This run uses the ASAP7 PDK with modified .lib files. The gates' delay, capacitance and power values were changed, so the results differ from those of the original ASAP7. The other PDK files (.lef, .gds, wire RC) are unchanged.

<file path="src/rtl/gate_lab_pkg.sv">
// Shared mode encoding for gate_lab. GATE_LAB_XNOR_EN adds a sixth mode (XNOR)
// and moves the wrap point to it.
package gate_lab_pkg;

  localparam int MODE_W = 3;

  typedef enum logic [MODE_W-1:0] {
    MODE_NAND = 3'd0,
    MODE_NOT  = 3'd1,
    MODE_AND  = 3'd2,
    MODE_OR   = 3'd3,
    MODE_XOR  = 3'd4
`ifdef GATE_LAB_XNOR_EN
    , MODE_XNOR = 3'd5
`endif
  } mode_e;

`ifdef GATE_LAB_XNOR_EN
  localparam mode_e MODE_LAST = MODE_XNOR;
`else
  localparam mode_e MODE_LAST = MODE_XOR;
`endif

  // Anything at or past the last legal code (including SEU-corrupted codes) wraps to 0.
  function automatic logic [MODE_W-1:0] mode_next(input logic [MODE_W-1:0] m);
    return (m >= MODE_LAST) ? '0 : m + 1'b1;
  endfunction

endpackage

</file>
<file path="src/rtl/btn_debounce.sv">
// Button conditioner: 2-flop synchroniser, consecutive-cycle debounce counter
// and a one-cycle pulse on each rising edge of the accepted level.
module btn_debounce #(
  parameter int DB_CYCLES = 65536
) (
  input  logic CLK,
  input  logic RST_N,
  input  logic in,
  output logic level,
  output logic rise
);

  localparam int CNT_W = (DB_CYCLES > 2) ? $clog2(DB_CYCLES) : 1;
  localparam logic [CNT_W-1:0] CNT_LAST = CNT_W'(DB_CYCLES - 1);

  logic             s1_q, s2_q;
  logic             stable_q, stable_d;
  logic             prev_q;
  logic [CNT_W-1:0] cnt_q, cnt_d;

  // Counter tracks how long the synced input has disagreed with the accepted level.
  always_comb begin
    stable_d = stable_q;
    cnt_d    = '0;
    if (s2_q != stable_q) begin
      if (cnt_q == CNT_LAST) stable_d = s2_q;
      else                   cnt_d    = cnt_q + 1'b1;
    end
  end

  always_ff @(posedge CLK or negedge RST_N) begin
    if (!RST_N) begin
      s1_q     <= 1'b0;
      s2_q     <= 1'b0;
      stable_q <= 1'b0;
      cnt_q    <= '0;
      prev_q   <= 1'b0;
    end else begin
      s1_q     <= in;
      s2_q     <= s1_q;
      stable_q <= stable_d;
      cnt_q    <= cnt_d;
      prev_q   <= stable_q;
    end
  end

  assign level = stable_q;
  assign rise  = stable_q & ~prev_q;

endmodule

</file>
<file path="src/rtl/gate_lab.sv">
// Run-time selectable WIDTH-bit logic unit with PWM-dimmed LED output.
// Define GATE_LAB_XNOR_EN to add XNOR as mode 5.
module gate_lab
  import gate_lab_pkg::*;
#(
  parameter int WIDTH     = 2,
  parameter int DB_CYCLES = 65536,
  parameter int PWM_BITS  = 8
) (
  input  logic                CLK,
  input  logic                RST_N,
  input  logic [WIDTH-1:0]    A,
  input  logic [WIDTH-1:0]    B,
  input  logic                MODE_BTN,
  input  logic [PWM_BITS-1:0] DUTY,
  output logic [WIDTH-1:0]    LED,
  output logic [MODE_W-1:0]   MODE
);

  logic [1:0][WIDTH-1:0] a_sync_q, b_sync_q;
  logic [MODE_W-1:0]     mode_q, mode_d;
  logic [WIDTH-1:0]      result_q, result_d;
  logic [WIDTH-1:0]      led_q, led_d;
  logic [PWM_BITS-1:0]   pwm_cnt_q;
  logic                  pwm_on;
  logic                  btn_rise;
  logic                  btn_level_unused;

  btn_debounce #(.DB_CYCLES(DB_CYCLES)) u_mode_btn (
    .CLK   (CLK),
    .RST_N (RST_N),
    .in    (MODE_BTN),
    .level (btn_level_unused),
    .rise  (btn_rise)
  );

  assign mode_d = btn_rise ? mode_next(mode_q) : mode_q;

  // Uses the registered mode, so a simultaneous mode/operand change never mixes.
  always_comb begin
    result_d = ~(a_sync_q[1] & b_sync_q[1]);
    case (mode_e'(mode_q))
      MODE_NOT:  result_d = ~a_sync_q[1];
      MODE_AND:  result_d = a_sync_q[1] & b_sync_q[1];
      MODE_OR:   result_d = a_sync_q[1] | b_sync_q[1];
      MODE_XOR:  result_d = a_sync_q[1] ^ b_sync_q[1];
`ifdef GATE_LAB_XNOR_EN
      MODE_XNOR: result_d = ~(a_sync_q[1] ^ b_sync_q[1]);
`endif
      default:   result_d = ~(a_sync_q[1] & b_sync_q[1]);
    endcase
  end

  assign pwm_on = (pwm_cnt_q < DUTY);
  assign led_d  = result_q & {WIDTH{pwm_on}};

  always_ff @(posedge CLK or negedge RST_N) begin
    if (!RST_N) begin
      a_sync_q  <= '0;
      b_sync_q  <= '0;
      mode_q    <= '0;
      result_q  <= '0;
      led_q     <= '0;
      pwm_cnt_q <= '0;
    end else begin
      a_sync_q  <= {a_sync_q[0], A};
      b_sync_q  <= {b_sync_q[0], B};
      mode_q    <= mode_d;
      result_q  <= result_d;
      led_q     <= led_d;
      pwm_cnt_q <= pwm_cnt_q + 1'b1;
    end
  end

  assign LED  = led_q;
  assign MODE = mode_q;

endmodule

</file>
<file path="config.mk">
export PLATFORM = asap7
export DESIGN_NAME = gate_lab
export DESIGN_NICKNAME = d
export VERILOG_FILES = /design/src/rtl/gate_lab_pkg.sv /design/src/rtl/btn_debounce.sv /design/src/rtl/gate_lab.sv
export SDC_FILE = /design/constraint.sdc
export NUM_CORES = 1
export LEC_CHECK = 0
export ABC_AREA = 1
export BUFFER_PORTS_ARGS = -buffer_cell BUFx4_ASAP7_75t_R
export CAP_MARGIN = 10
export CORE_UTILIZATION = 55
export CORNER = TC
export DETAILED_ROUTE_END_ITERATION = 10
export GPL_TIMING_DRIVEN = 0
export PLACE_DENSITY_LB_ADDON = 0.25
export SETUP_SLACK_MARGIN = 5.0
export SYNTH_ARGS = -nofsm -noshare
export SYNTH_HDL_FRONTEND = slang
export SYNTH_HIERARCHICAL = 1
export SYNTH_MINIMUM_KEEP_SIZE = 0
export SYNTH_SLANG_ARGS = --single-unit
export TC_NLDM_LIB_FILES = /design/modified/asap7sc7p5t_AO_RVT_TT_nldm_211120.lib /design/modified/asap7sc7p5t_INVBUF_RVT_TT_nldm_220122.lib /design/modified/asap7sc7p5t_OA_RVT_TT_nldm_211120.lib /design/modified/asap7sc7p5t_SIMPLE_RVT_TT_nldm_211120.lib /design/modified/asap7sc7p5t_SEQ_RVT_TT_nldm_220123.lib
</file>
<file path="constraint.sdc">
# times in ps, capacitances in fF
create_clock -name CLK -period 480 [get_ports CLK]
set_input_delay 72 -clock CLK [delete_from_list [all_inputs] [get_ports CLK]]
set_output_delay 72 -clock CLK [all_outputs]
set_load 0.5 [all_outputs]
</file>
<file path="asap7_excerpts/config.mk">
# Excerpt of asap7/config.mk
# The design's config.mk overrides what is set with ?=.
export DONT_USE_CELLS          = *x1p*_ASAP7* *xp*_ASAP7*
export DONT_USE_CELLS          += SDF* ICG*
export IO_PLACER_H             ?= M4
export IO_PLACER_V             ?= M5
export PLACE_DENSITY ?= 0.60
export MIN_ROUTING_LAYER       ?= M2
export MIN_CLK_ROUTING_LAYER   ?= M4
export MAX_ROUTING_LAYER       ?= M7
</file>
<file path="asap7_excerpts/tech.lef">
# Excerpt of asap7/lef/asap7_tech_1x_201209.lef
LAYER M1
  TYPE ROUTING ;
  DIRECTION VERTICAL ;
  PITCH 0.036 ;
  WIDTH 0.018 ;
END M1
LAYER M2
  TYPE ROUTING ;
  DIRECTION HORIZONTAL ;
  WIDTH 0.018 ;
  PITCH 0.045 0.036 ;
END M2
LAYER M3
  TYPE ROUTING ;
  DIRECTION VERTICAL ;
  PITCH 0.036 ;
  WIDTH 0.018 ;
END M3
LAYER M4
  TYPE ROUTING ;
  DIRECTION HORIZONTAL ;
  PITCH 0.048 ;
  WIDTH 0.024 ;
END M4
LAYER M5
  TYPE ROUTING ;
  DIRECTION VERTICAL ;
  PITCH 0.048 ;
  WIDTH 0.024 ;
END M5
LAYER M6
  TYPE ROUTING ;
  DIRECTION HORIZONTAL ;
  PITCH 0.064 ;
  WIDTH 0.032 ;
END M6
LAYER M7
  TYPE ROUTING ;
  DIRECTION VERTICAL ;
  PITCH 0.064 ;
  WIDTH 0.032 ;
  TYPE ROUTING ;
  DIRECTION VERTICAL ;
END M7
# Excerpt of asap7/lef/asap7sc7p5t_28_R_1x_220121a.lef
SITE asap7sc7p5t
  CLASS CORE ;
  SIZE 0.054 BY 0.270 ;
END asap7sc7p5t
</file>
<file path="asap7_excerpts/setRC.tcl">
# Excerpt of asap7/setRC.tcl
# Resistance in kohm and capacitance in fF, per um of wire. Final timing uses extracted values instead.
set_layer_rc -layer M2 -resistance 4.62311E-02 -capacitance 1.84542E-01
set_layer_rc -layer M3 -resistance 3.63251E-02 -capacitance 1.53955E-01
set_layer_rc -layer M4 -resistance 2.03083E-02 -capacitance 1.89434E-01
set_layer_rc -layer M5 -resistance 1.93005E-02 -capacitance 1.71593E-01
set_layer_rc -layer M6 -resistance 1.18619E-02 -capacitance 1.76146E-01
set_layer_rc -layer M7 -resistance 1.25311E-02 -capacitance 1.47030E-01
set_wire_rc -signal -resistance 3.23151E-02 -capacitance 1.73323E-01
set_wire_rc -clock -resistance 5.13971E-02 -capacitance 1.44549E-01
</file>
<file path="asap7_excerpts/modified/cells.lib">
/* modified .lib: these are not the original PDK's values */
/* Excerpt of the modified library that the flow read. It holds, for a selection of cell families,
   the type with the most total area after synthesis (run 1). Some cells of the worst setup path
   after synthesis (run 1) are included. Some of that path's arcs have their delay table, with only
   the index points near the path's slews and loads. Where several tables fit an arc's edges, the
   slowest sets its delay; tables that set no delay on this path are left out. Further tables are
   examples, with their first few index points only. Units and nominal conditions, the same in each
   file, are given once. Everything else is left out. */
/* /design/modified/asap7sc7p5t_AO_RVT_TT_nldm_211120.lib (modified) */
library (asap7sc7p5t_AO_RVT_TT_nldm_211120) {
  delay_model : table_lookup;
  capacitive_load_unit (1,ff);
  leakage_power_unit : "1pW";
  time_unit : "1ps";
  voltage_unit : "1V";
  nom_voltage : 0.7;
  lu_table_template (delay_template_7x7_x1) {
    variable_1 : input_net_transition;
    variable_2 : total_output_net_capacitance;
  }
  cell (AO21x1_ASAP7_75t_R) {
    area : 0.08748;
    leakage_power () {
      value : 266.933;
    }
    pin (Y) {
      direction : output;
      function : "(A1 * A2) + (B)";
      timing () {
        related_pin : "A2";
        timing_sense : positive_unate;
        timing_type : combinational;
        cell_rise (delay_template_7x7_x1) {
          index_1 ("20, 40");
          index_2 ("0.72, 1.44");
          values ( \
            "35.867, 41.4146", \
            "42.6456, 48.3396" \
          );
        }
      }
      timing () {
        related_pin : "B";
        timing_sense : positive_unate;
        timing_type : combinational;
        when : "(!A1 * A2)";
        cell_rise (delay_template_7x7_x1) {
          index_1 ("20, 40, 80");
          index_2 ("0.72, 1.44");
          values ( \
            "31.2363, 36.4754", \
            "38.244, 43.5663", \
            "47.7604, 53.2151" \
          );
        }
      }
    }
    pin (A1) {
      direction : input;
      capacitance : 0.606067;
    }
    pin (A2) {
      direction : input;
      capacitance : 0.621322;
    }
    pin (B) {
      direction : input;
      capacitance : 0.622103;
    }
  }
}
/* /design/modified/asap7sc7p5t_INVBUF_RVT_TT_nldm_220122.lib (modified) */
library (asap7sc7p5t_INVBUF_RVT_TT_nldm_211120) {
  lu_table_template (delay_template_7x7_x1) {
    variable_1 : input_net_transition;
    variable_2 : total_output_net_capacitance;
  }
  cell (BUFx6f_ASAP7_75t_R) {
    area : 0.1458;
    leakage_power () {
      value : 720.319;
    }
    pin (Y) {
      direction : output;
      function : "A";
      timing () {
        related_pin : "A";
        timing_sense : positive_unate;
        timing_type : combinational;
        cell_rise (delay_template_7x7_x1) {
          index_1 ("5, 10");
          index_2 ("2.88, 5.76, 11.52");
          values ( \
            "18.6549, 21.7302, 27.1309", \
            "20.8533, 23.9222, 29.3306" \
          );
        }
      }
    }
    pin (A) {
      direction : input;
      capacitance : 1.19084;
    }
  }
  cell (INVx1_ASAP7_75t_R) {
    area : 0.04374;
    leakage_power () {
      value : 96.6901;
    }
    pin (Y) {
      direction : output;
      function : "!A";
      timing () {
        related_pin : "A";
        timing_sense : negative_unate;
        timing_type : combinational;
        cell_fall (delay_template_7x7_x1) {
          index_1 ("20, 40, 80");
          index_2 ("0.72, 1.44, 2.88");
          values ( \
            "12.3294, 16.3166, 22.4501", \
            "16.1882, 21.7436, 29.9915", \
            "21.1762, 28.9358, 40.4999" \
          );
        }
      }
    }
    pin (A) {
      direction : input;
      capacitance : 0.874098;
    }
  }
}
/* /design/modified/asap7sc7p5t_OA_RVT_TT_nldm_211120.lib (modified) */
library (asap7sc7p5t_OA_RVT_TT_nldm_211120) {
  lu_table_template (delay_template_7x7_x1) {
    variable_1 : input_net_transition;
    variable_2 : total_output_net_capacitance;
  }
  cell (OAI21x1_ASAP7_75t_R) {
    area : 0.11664;
    leakage_power () {
      value : 163.899;
    }
    pin (Y) {
      direction : output;
      function : "(!A1 * !A2) + (!B)";
      timing () {
        related_pin : "A1";
        timing_sense : negative_unate;
        timing_type : combinational;
        cell_rise (delay_template_7x7_x1) {
          index_1 ("5, 10, 20");
          index_2 ("0.72, 1.44, 2.88");
          values ( \
            "11.2614, 14.3677, 20.5325", \
            "12.915, 16.0524, 22.2562", \
            "16.3448, 19.6451, 25.8704" \
          );
        }
      }
    }
    pin (A1) {
      direction : input;
      capacitance : 1.0679;
    }
    pin (A2) {
      direction : input;
      capacitance : 0.914397;
    }
    pin (B) {
      direction : input;
      capacitance : 1.20066;
    }
  }
}
/* /design/modified/asap7sc7p5t_SIMPLE_RVT_TT_nldm_211120.lib (modified) */
library (asap7sc7p5t_SIMPLE_RVT_TT_nldm_211120) {
  lu_table_template (delay_template_7x7_x1) {
    variable_1 : input_net_transition;
    variable_2 : total_output_net_capacitance;
  }
  power_lut_template (power_template_7x7_x1) {
    variable_1 : input_transition_time;
    variable_2 : total_output_net_capacitance;
  }
  cell (AND2x2_ASAP7_75t_R) {
    area : 0.08748;
    pin (Y) {
      direction : output;
      function : "(A * B)";
      timing () {
        related_pin : "B";
        timing_sense : positive_unate;
        timing_type : combinational;
        cell_fall (delay_template_7x7_x1) {
          index_1 ("10, 20, 40, 80");
          index_2 ("2.88, 5.76");
          values ( \
            "36.9047, 45.112", \
            "42.569, 50.7989", \
            "52.7485, 60.953", \
            "67.1759, 75.8541" \
          );
        }
      }
    }
    pin (A) {
      direction : input;
      capacitance : 0.676656;
    }
    pin (B) {
      direction : input;
      capacitance : 0.736851;
    }
  }
  cell (AND3x1_ASAP7_75t_R) {
    area : 0.08748;
    leakage_power () {
      value : 130.988;
    }
    pin (Y) {
      direction : output;
      function : "(A * B * C)";
    }
    pin (A) {
      direction : input;
      capacitance : 0.825657;
    }
    pin (B) {
      direction : input;
      capacitance : 0.774221;
    }
    pin (C) {
      direction : input;
      capacitance : 0.773206;
    }
  }
  cell (MAJx2_ASAP7_75t_R) {
    area : 0.13122;
    leakage_power () {
      value : 261.533;
    }
    pin (Y) {
      direction : output;
      function : "(A * B) + (A * C) + (B * C)";
      timing () {
        related_pin : "A";
        timing_sense : positive_unate;
        timing_type : combinational;
        cell_rise (delay_template_7x7_x1) {
          index_1 ("5, 10");
          index_2 ("1.44, 2.88, 5.76");
          values ( \
            "31.6194, 37.2302, 46.7568", \
            "33.7718, 39.3714, 48.8976" \
          );
        }
      }
    }
    pin (A) {
      direction : input;
      capacitance : 0.818737;
    }
    pin (B) {
      direction : input;
      capacitance : 1.54496;
    }
    pin (C) {
      direction : input;
      capacitance : 1.31384;
    }
  }
  cell (NAND2x1_ASAP7_75t_R) {
    area : 0.08748;
    leakage_power () {
      value : 173.347;
    }
    pin (Y) {
      direction : output;
      function : "(!A) + (!B)";
      timing () {
        related_pin : "A";
        timing_sense : negative_unate;
        timing_type : combinational;
        cell_rise (delay_template_7x7_x1) {
          index_1 ("5, 10");
          index_2 ("0.72, 1.44");
          values ( \
            "11.311, 14.542", \
            "13.1808, 16.5179" \
          );
        }
      }
      internal_power () {
        related_pin : "B";
        rise_power (power_template_7x7_x1) {
          index_1 ("5, 10, 20");
          index_2 ("0.72, 1.44");
          values ( \
            "0.168689, 0.175399", \
            "0.162052, 0.16731", \
            "0.155487, 0.159488" \
          );
        }
      }
    }
    pin (A) {
      direction : input;
      capacitance : 1.0694;
    }
    pin (B) {
      direction : input;
      capacitance : 1.06956;
    }
  }
  cell (NOR2x1_ASAP7_75t_R) {
    area : 0.08748;
    leakage_power () {
      value : 104.22;
    }
    pin (Y) {
      direction : output;
      function : "(!A * !B)";
      timing () {
        related_pin : "A";
        timing_sense : negative_unate;
        timing_type : combinational;
        cell_rise (delay_template_7x7_x1) {
          index_1 ("5, 10");
          index_2 ("0.72, 1.44, 2.88");
          values ( \
            "9.97086, 12.985, 18.923", \
            "11.5862, 14.6242, 20.593" \
          );
        }
      }
      internal_power () {
        related_pin : "B";
        rise_power (power_template_7x7_x1) {
          index_1 ("5, 10, 20");
          index_2 ("0.72, 1.44, 2.88");
          values ( \
            "0.314752, 0.32092, 0.325353", \
            "0.304773, 0.314265, 0.316898", \
            "0.297921, 0.302979, 0.308598" \
          );
        }
      }
    }
    pin (A) {
      direction : input;
      capacitance : 1.05143;
    }
    pin (B) {
      direction : input;
      capacitance : 1.06804;
    }
  }
  cell (OR2x2_ASAP7_75t_R) {
    area : 0.08748;
    leakage_power () {
      value : 162.201;
    }
    pin (Y) {
      direction : output;
      function : "(A) + (B)";
      timing () {
        related_pin : "A";
        timing_sense : positive_unate;
        timing_type : combinational;
        cell_rise (delay_template_7x7_x1) {
          index_1 ("5, 10");
          index_2 ("1.44, 2.88");
          values ( \
            "17.7556, 20.9932", \
            "19.4486, 22.7015" \
          );
        }
      }
    }
    pin (A) {
      direction : input;
      capacitance : 0.673934;
    }
    pin (B) {
      direction : input;
      capacitance : 0.692616;
    }
  }
  cell (TIEHIx1_ASAP7_75t_R) {
    area : 0.04374;
    leakage_power () {
      value : 0.89437;
    }
    pin (H) {
      direction : output;
      function : "1";
    }
  }
  cell (XOR2x2_ASAP7_75t_R) {
    area : 0.16038;
    leakage_power () {
      value : 488.162;
    }
    pin (Y) {
      direction : output;
      function : "(A * !B) + (!A * B)";
      timing () {
        related_pin : "A";
        timing_sense : positive_unate;
        timing_type : combinational;
        when : "!B";
        cell_rise (delay_template_7x7_x1) {
          index_1 ("5, 10");
          index_2 ("1.44, 2.88");
          values ( \
            "29.7885, 34.8405", \
            "31.3485, 36.397" \
          );
        }
      }
    }
    pin (A) {
      direction : input;
      capacitance : 0.966879;
    }
    pin (B) {
      direction : input;
      capacitance : 1.02063;
    }
  }
}
/* /design/modified/asap7sc7p5t_SEQ_RVT_TT_nldm_220123.lib (modified) */
library (asap7sc7p5t_SEQ_RVT_TT_nldm_220123) {
  lu_table_template (delay_template_7x7) {
    variable_1 : input_net_transition;
    variable_2 : total_output_net_capacitance;
  }
  power_lut_template (passive_power_template_7x1) {
    variable_1 : input_transition_time;
  }
  cell (DFFASRHQNx1_ASAP7_75t_R) {
    area : 0.37908;
    leakage_power () {
      value : 591.538;
    }
    pin (QN) {
      direction : output;
      function : "IQN";
      timing () {
        related_pin : "CLK";
        timing_sense : non_unate;
        timing_type : rising_edge;
        cell_rise (delay_template_7x7) {
          index_1 ("5, 10");
          index_2 ("0.72, 1.44, 2.88");
          values ( \
            "80.0062, 88.0973, 101.402", \
            "82.6967, 90.7851, 104.099" \
          );
        }
      }
    }
    pin (CLK) {
      direction : input;
      capacitance : 0.652688;
      internal_power () {
        when : "(!D * !RESETN * !SETN * !QN)";
        rise_power (passive_power_template_7x1) {
          index_1 ("5, 10, 20");
          values ( \
            "0.328427, 0.324853, 0.31885" \
          );
        }
      }
    }
    pin (D) {
      direction : input;
      capacitance : 0.791967;
    }
    pin (RESETN) {
      direction : input;
      capacitance : 1.0431;
    }
    pin (SETN) {
      direction : input;
      capacitance : 1.52202;
    }
    ff (IQN,IQNN) {
      clear : "!SETN";
      clocked_on : "CLK";
      next_state : "!D";
      preset : "!RESETN";
    }
  }
}
</file>
(results with the modified .lib)
### Use of the excerpt's cells after synthesis (run 1)

Cells by type
* DFFASRHQNx1: count 43, area 16.300 µm²
* NOR2x1: count 40, area 3.499 µm²
* NAND2x1: count 23, area 2.012 µm²
* OAI21x1: count 15, area 1.750 µm²
* XOR2x2: count 8, area 1.283 µm²
* INVx1: count 29, area 1.268 µm²
* BUFx6f: count 3, area 0.437 µm²
* OR2x2: count 5, area 0.437 µm²
* AND3x1: count 4, area 0.350 µm²
* AND2x2: count 3, area 0.262 µm²
* AO21x1: count 3, area 0.262 µm²
* MAJx2: count 1, area 0.131 µm²
* TIEHIx1: count 2, area 0.087 µm²
* other types (23): count 49, area 6.619 µm²
* total: count 228, area 34.700 µm²

### Worst setup path after synthesis (run 1), arc by arc

No wires, ideal clock.

* path kind: register to register
* clock arrival at the launching flip-flop: 0.0 ps

Arc by arc
* DFFASRHQNx1: timing arc CLK -> QN, transitions rise -> rise, slew at the input 0.0 ps, load capacitance 1.76 fF, arc delay 88.3 ps, output arrival 88.3 ps
* INVx1: timing arc A -> Y, transitions rise -> fall, slew at the input 45.5 ps, load capacitance 2.73 fF, arc delay 30.5 ps, output arrival 118.8 ps
* AND2x2: timing arc B -> Y, transitions fall -> fall, slew at the input 34.4 ps, load capacitance 3.08 fF, arc delay 50.5 ps, output arrival 169.3 ps
* INVx1: timing arc A -> Y, transitions fall -> rise, slew at the input 24.4 ps, load capacitance 1.63 fF, arc delay 21.1 ps, output arrival 190.4 ps
* AO21x1: timing arc B -> Y, transitions rise -> rise, slew at the input 25.0 ps, load capacitance 1.17 fF, arc delay 36.3 ps, output arrival 226.6 ps
* AO21x1: timing arc A2 -> Y, transitions rise -> rise, slew at the input 27.5 ps, load capacitance 0.79 fF, arc delay 39.0 ps, output arrival 265.6 ps

* arrival: 265.6 ps
* data required time: 435.6 ps
* path slack: 170.0 ps

(results with the modified .lib)
==> impl_metrics.yaml, run 1 <==
run:
  drv_cap: 0
floorplan:
  rows: 29
  die_h_um: 9.94
  core_area_um2: 61.7
  start_util_pct: 56.2
  io_pins: 20
  die_w_um: 9.94
  die-area_um2: 98.9
yosys:
  avgSynthCellArea_um2: 0.152
  seq_area_frac_synth_pct: 47.0
  synth_top_area_share_pct: 47.0
  synthesis.area_um2: 34.7
  yosys_warnings: 33
  synth_area_leaders: "DFFASRHQNx1, NOR2x1, NAND2x1"
  syn-instance-count: 228
  ys_ff_latch: 43
  ys_types: 36
  synth_top_area_cell: "DFFASRHQNx1"
critical_path:
  r2r_setup_slack_ps: 143
  rr_endpoint: "u_mode_btn/cnt_q[5]$_DFF_PN0_"
  rr_worst_depth: 5
  critPathMaxStageDelay_ps: 148
  critPathMaxFanout: 5
  crit_slowest_cell: "DFFASRHQNx1"
  crit_type: "reg -> out"
  cp-end-kind: "output pin"
  cp-start-kind: "register"
  crit-reg2reg-launch: "u_mode_btn/cnt_q[0]$_DFF_PN0_"
  arrival_ps: 303
  cp.required_ps: 408
  crit_family: "flip-flops"
  cp_num_buf_inv: 2
  path_cells: "INVx2, BUFx4"
final_layout:
  antennaDiodeCount: 0
  drive_gt1_share_pct: 28.7
  layout.nets: 321
  multi_input_area_um2: 16.0
  area_growth_pct: 20.1
  fill_cells: 340
  seq_area_um2: 16.3
cts:
  clkTransAtPathRegs_ps: 67
  cts_buffers: 5
  clock_sinks: 43
  cts_tree: "built"
  root_buffer: "BUFx2"
  cts_setup_buffers: 0
  clockBufferDepth: 2
  htreeDepth: 2
  ctsResizeCount: 0
  clk_latency_ps: 79
timing:
  layout_min_cycle_time_ps: 375
  slew_viol_final: 0
  rsz0062_at_grt: "no"
  max_freq_ghz: 2.66
  finClkSkew_ps: 9.30
  setup_viol: 0
  hold_violations: 0
  setup-tns-final_ps: 0
  relSlewSlack_pct: 49.1
  finalCritPeriodShare_pct: 78.2
  worst_pin_slew_ps: 163
route:
  highest_layer: "M5"
  wl_um: 456
  post_drt_wl_per_cell_um: 1.25
  routed-wl-m3_um: 232
  drc_errors: 0
  avgViaCountPerCell: 5.39
  drtPass1Iterations: 2
  num_vias: 1967
  wl_m2_um: 182
  drt_iter0_drc: 26
  dr_wl_m4_um: 28
  final_antenna_net_count: 0
worst_hold_path:
  min_path_type: "in -> async"
power_and_ir_drop:
  power_uw: 186
  powerDensity_nw_per_um2: 4470
  leakage_nw: 50.6
  vdd_drop_max_v: 0.00179
global_routing:
  grt_pass1_vias: 1920
  grt_pass1_wl_um: 787
  track_usage_pct: 6.17
  grt.overflow.total: 0
  grt_max_degree: 44
placed_design:
  dp_hpwl_um: 342
  gp_congestion: 0.507
  io_buffers: 19
outcome:
  status: "finished, final reports clean"
## registers in the layout, summed over array words and instances (netlist names)
signal and flops:
u_mode_btn/prev_q 1, u_mode_btn/cnt_q 16, b_sync_q 4, result_q 2
a_sync_q 4, u_mode_btn/level 1, u_mode_btn/s1_q 1, MODE 3
pwm_cnt_q 8, LED 2, u_mode_btn/s2_q 1
## layout by cell type, fill, tap and decap left out, types with 2 or more instances in the layout
cell type	instances
OA21x2	6
AND3x1	4
OR2x2	5
NOR2x2	3
NOR2x1	40
AO21x1	3
BUFx2	16
XOR2x2	8
OA22x2	2
OAI22x1	2
DFFASRHQNx1	43
NAND2x1	23
INVx3	2
NOR3x1	3
XNOR2x2	3
BUFx6f	3
OR3x1	4
INVx1	29
TIEHIx1	43
OAI21x1	15
INVx2	3
NAND3x1	7
NAND2x2	3
AND2x2	3
BUFx4	19
## synth_stat cells
library cell / n
NOR3x1: 3
TIEHIx1: 2
BUFx3: 1
AO21x2: 1
NAND2x2: 3
NOR3x2: 1
OAI22x1: 2
INVx3: 1
NOR2x2: 3
OR2x2: 5
OR3x1: 4
AOI21x1: 1
XNOR2x1: 1
OAI21x1: 15
AO21x1: 3
INVx1: 29
OA22x2: 2
INVx2: 3
OR2x6: 1
XOR2x2: 8
NAND2x1: 23
DFFASRHQNx1: 43
NOR2x1: 40
OR2x4: 1
AND2x4: 1
BUFx12f: 1
MAJx2: 1
XOR2x1: 1
XNOR2x2: 3
AND3x2: 1
AND2x2: 3
NAND3x1: 7
AND3x1: 4
OA21x2: 6
OR4x2: 1
BUFx6f: 3
## how the worst max path moves through the flow
stage | from | endpoint | slack (ps) | cells after the start
2_1_floorplan | u_mode_btn/level$_DFFE_PN0P_ | MODE[1]$_DFFE_PN0P_ | 170 | 5
3_3_place_gp | u_mode_btn/cnt_q[0]$_DFF_PN0_ | u_mode_btn/cnt_q[5]$_DFF_PN0_ | 158 | 5
3_5_place_dp | u_mode_btn/cnt_q[0]$_DFF_PN0_ | u_mode_btn/cnt_q[5]$_DFF_PN0_ | 156 | 5
4_1_cts | MODE[2]$_DFFE_PN0P_ | MODE[2] | 102 | 2
5_1_grt | MODE[2]$_DFFE_PN0P_ | MODE[2] | 92 | 2
6_report | MODE[2]$_DFFE_PN0P_ | MODE[2] | 105 | 2
## per-layer routing
| layer | global-route usage [%] | vias to the layer above |
|---|---|---|
| M1 | - | 809 |
| M2 | 13.5 | 1091 |
| M3 | 12.5 | 52 |
| M4 | 1.90 | 15 |
| M5 | 2.29 | 0 |
| M6 | 0 | 0 |
| M7 | 0 | - |
## per-stage QoR
stage	utilization [%]	setup WS, ps	cell area (um^2)	cells	hold WS (ps)
after floorplan	-	170	36.5	269	39.0
after global placement	65.0	158	40.1	346	77.3
after detailed placement	65.0	156	40.1	346	78.0
after CTS	66.9	102	41.3	360	0.851
after global routing	67.5	92.3	41.7	365	15.3
final	67.5	105	41.7	365	15.8
## power by group
group / switching (mW) / internal, mW
logic: 0.0129 / 0.00957
registers: 0.00197 / 0.0879
clock network: 0.0471 / 0.0269
total: 0.0620 / 0.124
## cells by family after synthesis
logic type                 share of synthesized area, %
other                                             0.252
DFF                                                47.0
AOI/OAI and AO/OA                                  9.87
buffers and inverters                              6.64
xor gates and xnor gates                           6.09
and+or+nand+nor                                    29.8
adders and majority gates                         0.378
## timing repair
action / 4_1_cts / 5_1_grt
endpoints found under the hold margin: 41 / 5
hold buffers: 6 / 5
setup endpoints to repair: 0 / 0
## area by class of cell
type                            instances  area share, %
Clock inverter                          2          0.455
Tap cell                               58           4.06
Inverter                               33           3.64
Timing Repair Buffer                   30           6.58
Sequential cell                        43           39.1
Clock buffer                            6           1.36
Tie cell                               43           4.51
Buffer                                  5           1.89
Multi-Input combinational cell        145           38.4
No activity file was read; power rests on OpenSTA's default activity.
==> run 2, diff against run 1 <==
CORE_UTILIZATION = 54   (was 55)
clock period = 325 ps   (was 480 ps; I/O delays follow)
(results with the modified .lib)
==> run 2 against run 1 <==
  * Clock power rose by 49%
  * Sequential cell count unchanged
  * Combinational power is 69% higher
  * First-iteration DRC count shrank 15%
  * Sequential power up 48%
  * Non-clock buffer count up 24
  * Routed wire length increased by 5.9%
  * Via count rose by 7.7%
  * Register-to-register slack lost 140 ps
  * Final area is 5.1% higher
  * Count of clock-buffer cells in the layout unchanged
==> impl_metrics.yaml, run 2 (synthesized netlist as in run 1, its figures left out) <==
outcome:
  status: "finished, final reports clean"
floorplan:
  die_w_um: 10.0
  io_pins: 20
  core_area_um2: 62.2
  rows: 29
  die_h_um: 10.0
  start_util_pct: 55.8
  die-area_um2: 100
cts:
  clock_sinks: 43
  clkTransAtPathRegs_ps: 69
  cts_buffers: 5
  htreeDepth: 2
  root_buffer: "BUFx2"
  cts_tree: "built"
  clk_latency_ps: 79
  clockBufferDepth: 2
global_routing:
  grt_pass1_wl_um: 801
  track_usage_pct: 6.17
  grt_max_degree: 44
  grt.overflow.total: 0
  grt_pass1_vias: 1997
power_and_ir_drop:
  seqPwrFrac_pct: 47.3
  switching_share_pct: 33.2
  powerDensity_nw_per_um2: 6390
  p_sw_uw: 92.9
  power_uw: 280
  power_frac_comb_pct: 13.6
  internal_power_uw: 187
  leakage_nw: 56.7
  clkPwrFrac_pct: 39.1
  vdd_drop_max_v: 0.00250
timing:
  setup_viol: 0
  hold_slack_ps: 17.0
  hold_violations: 0
  slew_viol_final: 0
  worst_pin_slew_ps: 110
  finalCritPeriodShare_pct: 98.2
  relSlewSlack_pct: 65.6
  finClkSkew_ps: 8.62
  rsz0062_at_grt: "yes"
  layout_min_cycle_time_ps: 319
  max_freq_ghz: 3.13
critical_path:
  cp-end-kind: "register"
  critPathMaxFanout: 5
  crit_slowest_cell: "DFFASRHQNx1"
  crit_type: "reg -> reg"
  critPathMaxStageDelay_ps: 119
  cp_num_buf_inv: 2
  cp-start-kind: "register"
  path_cells: "BUFx3, XOR2x2, BUFx6f, AND3x1"
  cp.required_ps: 376
  arrival_ps: 370
  crit_family: "flip-flops"
final_layout:
  area_growth_pct: 26.3
  drive_gt1_share_pct: 34.1
  regMostFlops: "u_mode_btn/cnt_q"
  fill_cells: 329
  mostFrequentLayoutCells: "DFFASRHQNx1, TIEHIx1, NOR2x1"
  antennaDiodeCount: 0
  layout.nets: 345
  largest_register_ffs: 16
  biggestRegsByFlops: "u_mode_btn/cnt_q x16, pwm_cnt_q x8"
run:
  drv_cap: 0
route:
  final_antenna_net_count: 0
  wl_m2_um: 184
  num_vias: 2119
  drt_iter0_drc: 22
  drtPass1Iterations: 2
  avgViaCountPerCell: 5.45
  wl_um: 483
  post_drt_wl_per_cell_um: 1.24
  routed-wl-m3_um: 259
  drc_errors: 0
  dr_wl_m4_um: 27
placed_design:
  gp_congestion: 0.504
  io_buffers: 19
  dp_hpwl_um: 331
worst_hold_path:
  min_path_type: "in -> async"
## run 2: cell types whose count changed in the layout (fill, tap and decap cells not counted), sizes merged
| cell | delta |
|---|---|
| BUF | +24 |
## run 2: path summary, 6_finish.rpt
path | start | endpoint | slack, ps | cells past startpoint
setup / recovery | u_mode_btn/level$_DFFE_PN0P_ | u_mode_btn/cnt_q[1]$_DFF_PN0_ | 6 | 4
hold / removal | RST_N | b_sync_q[3]$_DFF_PN0_ | 17 | 4
setup reg to reg | u_mode_btn/level$_DFFE_PN0P_ | u_mode_btn/cnt_q[1]$_DFF_PN0_ | 6 | 4
hold reg to reg | u_mode_btn/s1_q$_DFF_PN0_ | u_mode_btn/s2_q$_DFF_PN0_ | 75 | 1
max in group asynchronous | RST_N | u_mode_btn/cnt_q[4]$_DFF_PN0_ | 257 | 4
min in group CLK | B[1] | b_sync_q[1]$_DFF_PN0_ | 25 | 4
## run 2: final cells by class
type | instances | area (um^2) | share of cell area [%]
tie | 43 | 1.88 | 4.29
inverter | 33 | 1.52 | 3.46
clock inverter | 2 | 0.190 | 0.432
sequential | 43 | 16.3 | 37.2
buffer | 4 | 0.525 | 1.20
timing repair buffer | 55 | 5.00 | 11.4
multi-input combinational | 145 | 16.2 | 36.9
clock buffer | 6 | 0.569 | 1.30
tap | 58 | 1.69 | 3.86
## run 2: what timing repair did
item,in CTS,in global routing
hold buffers,13,5
setup endpoints to repair,12,11
gates cloned,0,1
endpoints found under the hold margin,48,5
pin swaps,2,5
setup buffers,11,6
## run 2: worst reg2reg max path, stage by stage (launching register included)
cell and delay [ps]:
DFFASRHQNx1 119, BUFx3 37, XOR2x2 59, BUFx6f 35, AND3x1 41
## run 2: layer usage
metal / up-vias / GRT usage (%) / part of all wire (%)
M6: 0 / 0 / 0
M5: 0 / 1.96 / 2.5
M7: - / 0 / 0
M1: 859 / - / -
M3: 52 / 12.7 / 54
M2: 1197 / 13.4 / 38
M4: 11 / 2.08 / 5.6
## run 2: metrics by stage
stage               utilization, %  instances  setup TNS [ps]  instance area [um^2]  setup WS, ps
floorplan                        -        269               0                  36.5          15.0
global placement              64.6        346               0                  40.1          3.79
detailed placement            64.6        346               0                  40.1          1.87
CTS                           69.0        378               0                  42.9          2.85
global route                  70.5        389          -0.435                  43.8        -0.435
finish                        70.5        389               0                  43.8          5.88
## run 2: power by group through the flow
stage               logic [mW]  clock network [mW]  registers (mW)
finish                  0.0380               0.110           0.133
detailed placement      0.0306                   0           0.138
global placement        0.0304                   0           0.138
global route            0.0398               0.115           0.133
CTS                     0.0357               0.110           0.132
floorplan               0.0181                   0           0.137
==> run 3, diff against run 2 <==
CORE_ASPECT_RATIO = 0.9   (was unset)
(results with the modified .lib)
==> run 3 against run 2 <==
  * Routed wire length rose by 6.4%
  * Final area fell by 0.63%
  * Sequential share of layout area rose by 0.24 points
  * Die area barely moved
  * Register-to-register slack barely moved
  * Power fell by 8.8%
  * Global-route usage rose by 0.43 points
  * Core utilization rose by 0.86 points
  * First-iteration DRC count fell by 9.1%
  * Via count rose by 0.71%
  * Setup slack got worse by 0.93 ps
  * Critical path depth did not move
  * Critical endpoint unchanged
==> impl_metrics.yaml, run 3 (synthesized netlist as in run 1, its figures left out) <==
outcome:
  status: "finished, final reports clean"
run:
  drv_cap: 0
final_layout:
  biggestRegsByFlops: "u_mode_btn/cnt_q x16, pwm_cnt_q x8"
  design_area_um2: 43.6
  regMostFlops: "u_mode_btn/cnt_q"
  largest_register_ffs: 16
  antennaDiodeCount: 0
  area_growth_pct: 25.5
  mostFrequentLayoutCells: "DFFASRHQNx1, TIEHIx1, NOR2x1"
  drive_gt1_share_pct: 34.2
  layout.nets: 345
route:
  post_drt_wl_per_cell_um: 1.34
  dr_wl_m4_um: 34
  avgViaCountPerCell: 5.56
  num_vias: 2134
  wl_um: 514
  highest_layer: "M5"
  drc_errors: 0
  wl_m2_um: 194
  drtPass1Iterations: 4
  routed-wl-m3_um: 273
  drt_iter0_drc: 20
  final_antenna_net_count: 0
floorplan:
  die-area_um2: 100
  start_util_pct: 56.9
  io_pins: 20
  core_area_um2: 61.0
  rows: 27
  die_h_um: 9.60
  die_w_um: 10.4
power_and_ir_drop:
  leakage_nw: 58.0
  power_uw: 256
  powerDensity_nw_per_um2: 5870
  vdd_drop_max_v: 0.00257
placed_design:
  dp_hpwl_um: 340
  place_area_um2: 40.0
  io_buffers: 19
  gp_congestion: 0.492
  dp_slack_ps: 1.05
timing:
  rsz0062_at_grt: "yes"
  layout_min_cycle_time_ps: 320
  slew_viol_final: 0
  relSlewSlack_pct: 27.0
  setup-tns-final_ps: 0
  max_freq_ghz: 3.12
  hold_violations: 0
  finalWorstSetupSlack_ps: 4.95
  setup_viol: 0
  hold_slack_ps: 7.31
  finClkSkew_ps: 9.79
  finalCritPeriodShare_pct: 98.5
  worst_pin_slew_ps: 234
cts:
  clockBufferDepth: 2
  clkTransAtPathRegs_ps: 63
  clk_latency_ps: 78
  htreeDepth: 2
  root_buffer: "BUFx2"
  cts_tree: "built"
  cts_buffers: 5
  clock_sinks: 43
critical_path:
  r2r_setup_slack_ps: 5
  rr_worst_depth: 4
  crit_type: "reg -> reg"
  cp.required_ps: 373
  cp-end-kind: "register"
  arrival_ps: 368
  crit-reg2reg-launch: "u_mode_btn/level$_DFFE_PN0P_"
  cp-start-kind: "register"
  rr_endpoint: "u_mode_btn/cnt_q[1]$_DFF_PN0_"
  critPathMaxFanout: 10
global_routing:
  grt_pass1_wl_um: 841
  grt_pass1_vias: 1952
  grt_max_degree: 33
  track_usage_pct: 6.60
  grt.overflow.total: 0
worst_hold_path:
  min_path_type: "in -> reg"
  hold-path-endpoint: "u_mode_btn/s1_q$_DFF_PN0_"
  worstHoldStart: "MODE_BTN"
  worstHoldPathCells: 3
run 3: metrics by stage:
| step | util, % | instances |
|---|---|---|
| floorplan | - | 269 |
| global placement | 65.6 | 342 |
| detailed placement | 65.6 | 342 |
| CTS | 69.8 | 374 |
| global route | 71.4 | 384 |
| finish | 71.4 | 384 |
run 3: power breakdown:
group	total, mW	switching (mW)	internal (mW)
Clock	0.0873	0.0646	0.0227
Sequential	0.132	0.00243	0.130
Combinational	0.0361	0.0204	0.0156
Total	0.256	0.0874	0.168
run 3: layout make-up:
cell class                 count  area, um^2
buffer                         5       0.787
clock buffer                   5       0.365
clock inverter                 2       0.160
fill                         305        17.5
inverter                      33        1.53
multi-input combinational    145        16.2
sequential                    43        16.3
tap                           54        1.57
tie                           43        1.88
timing repair buffer          54        4.80
run 3: worst max-delay path, stage by stage (launching register included):
cell and delay [ps]:
DFFASRHQNx1 116, BUFx3 37, XOR2x2 54, BUFx6f 37, AND3x1 46
run 3: repair_timing:
action / CTS / global route
endpoints found under the setup margin: 10 / 11
setup buffers: 11 / 9
resized for setup: 1 / 3
hold endpoints to repair: 48 / 1
pin swaps: 2 / 4
hold buffers: 14 / 1
run 3: how the worst max path moves through the flow:
stage	from	to	slack (ps)
floorplan	u_mode_btn/level$_DFFE_PN0P_	MODE[1]$_DFFE_PN0P_	15
global placement	u_mode_btn/cnt_q[0]$_DFF_PN0_	u_mode_btn/cnt_q[5]$_DFF_PN0_	5
detailed placement	u_mode_btn/level$_DFFE_PN0P_	MODE[1]$_DFFE_PN0P_	1
CTS	MODE[2]$_DFFE_PN0P_	MODE[2]	3
global route	u_mode_btn/level$_DFFE_PN0P_	u_mode_btn/cnt_q[1]$_DFF_PN0_	-6
finish	u_mode_btn/level$_DFFE_PN0P_	u_mode_btn/cnt_q[1]$_DFF_PN0_	5
run 3: routing by layer:
metal	vias up	global-route usage, %
M1	855	-
M2	1179	13.7
M3	87	14.2
M4	13	1.81
M5	0	2.30
M6	0	0
M7	-	0
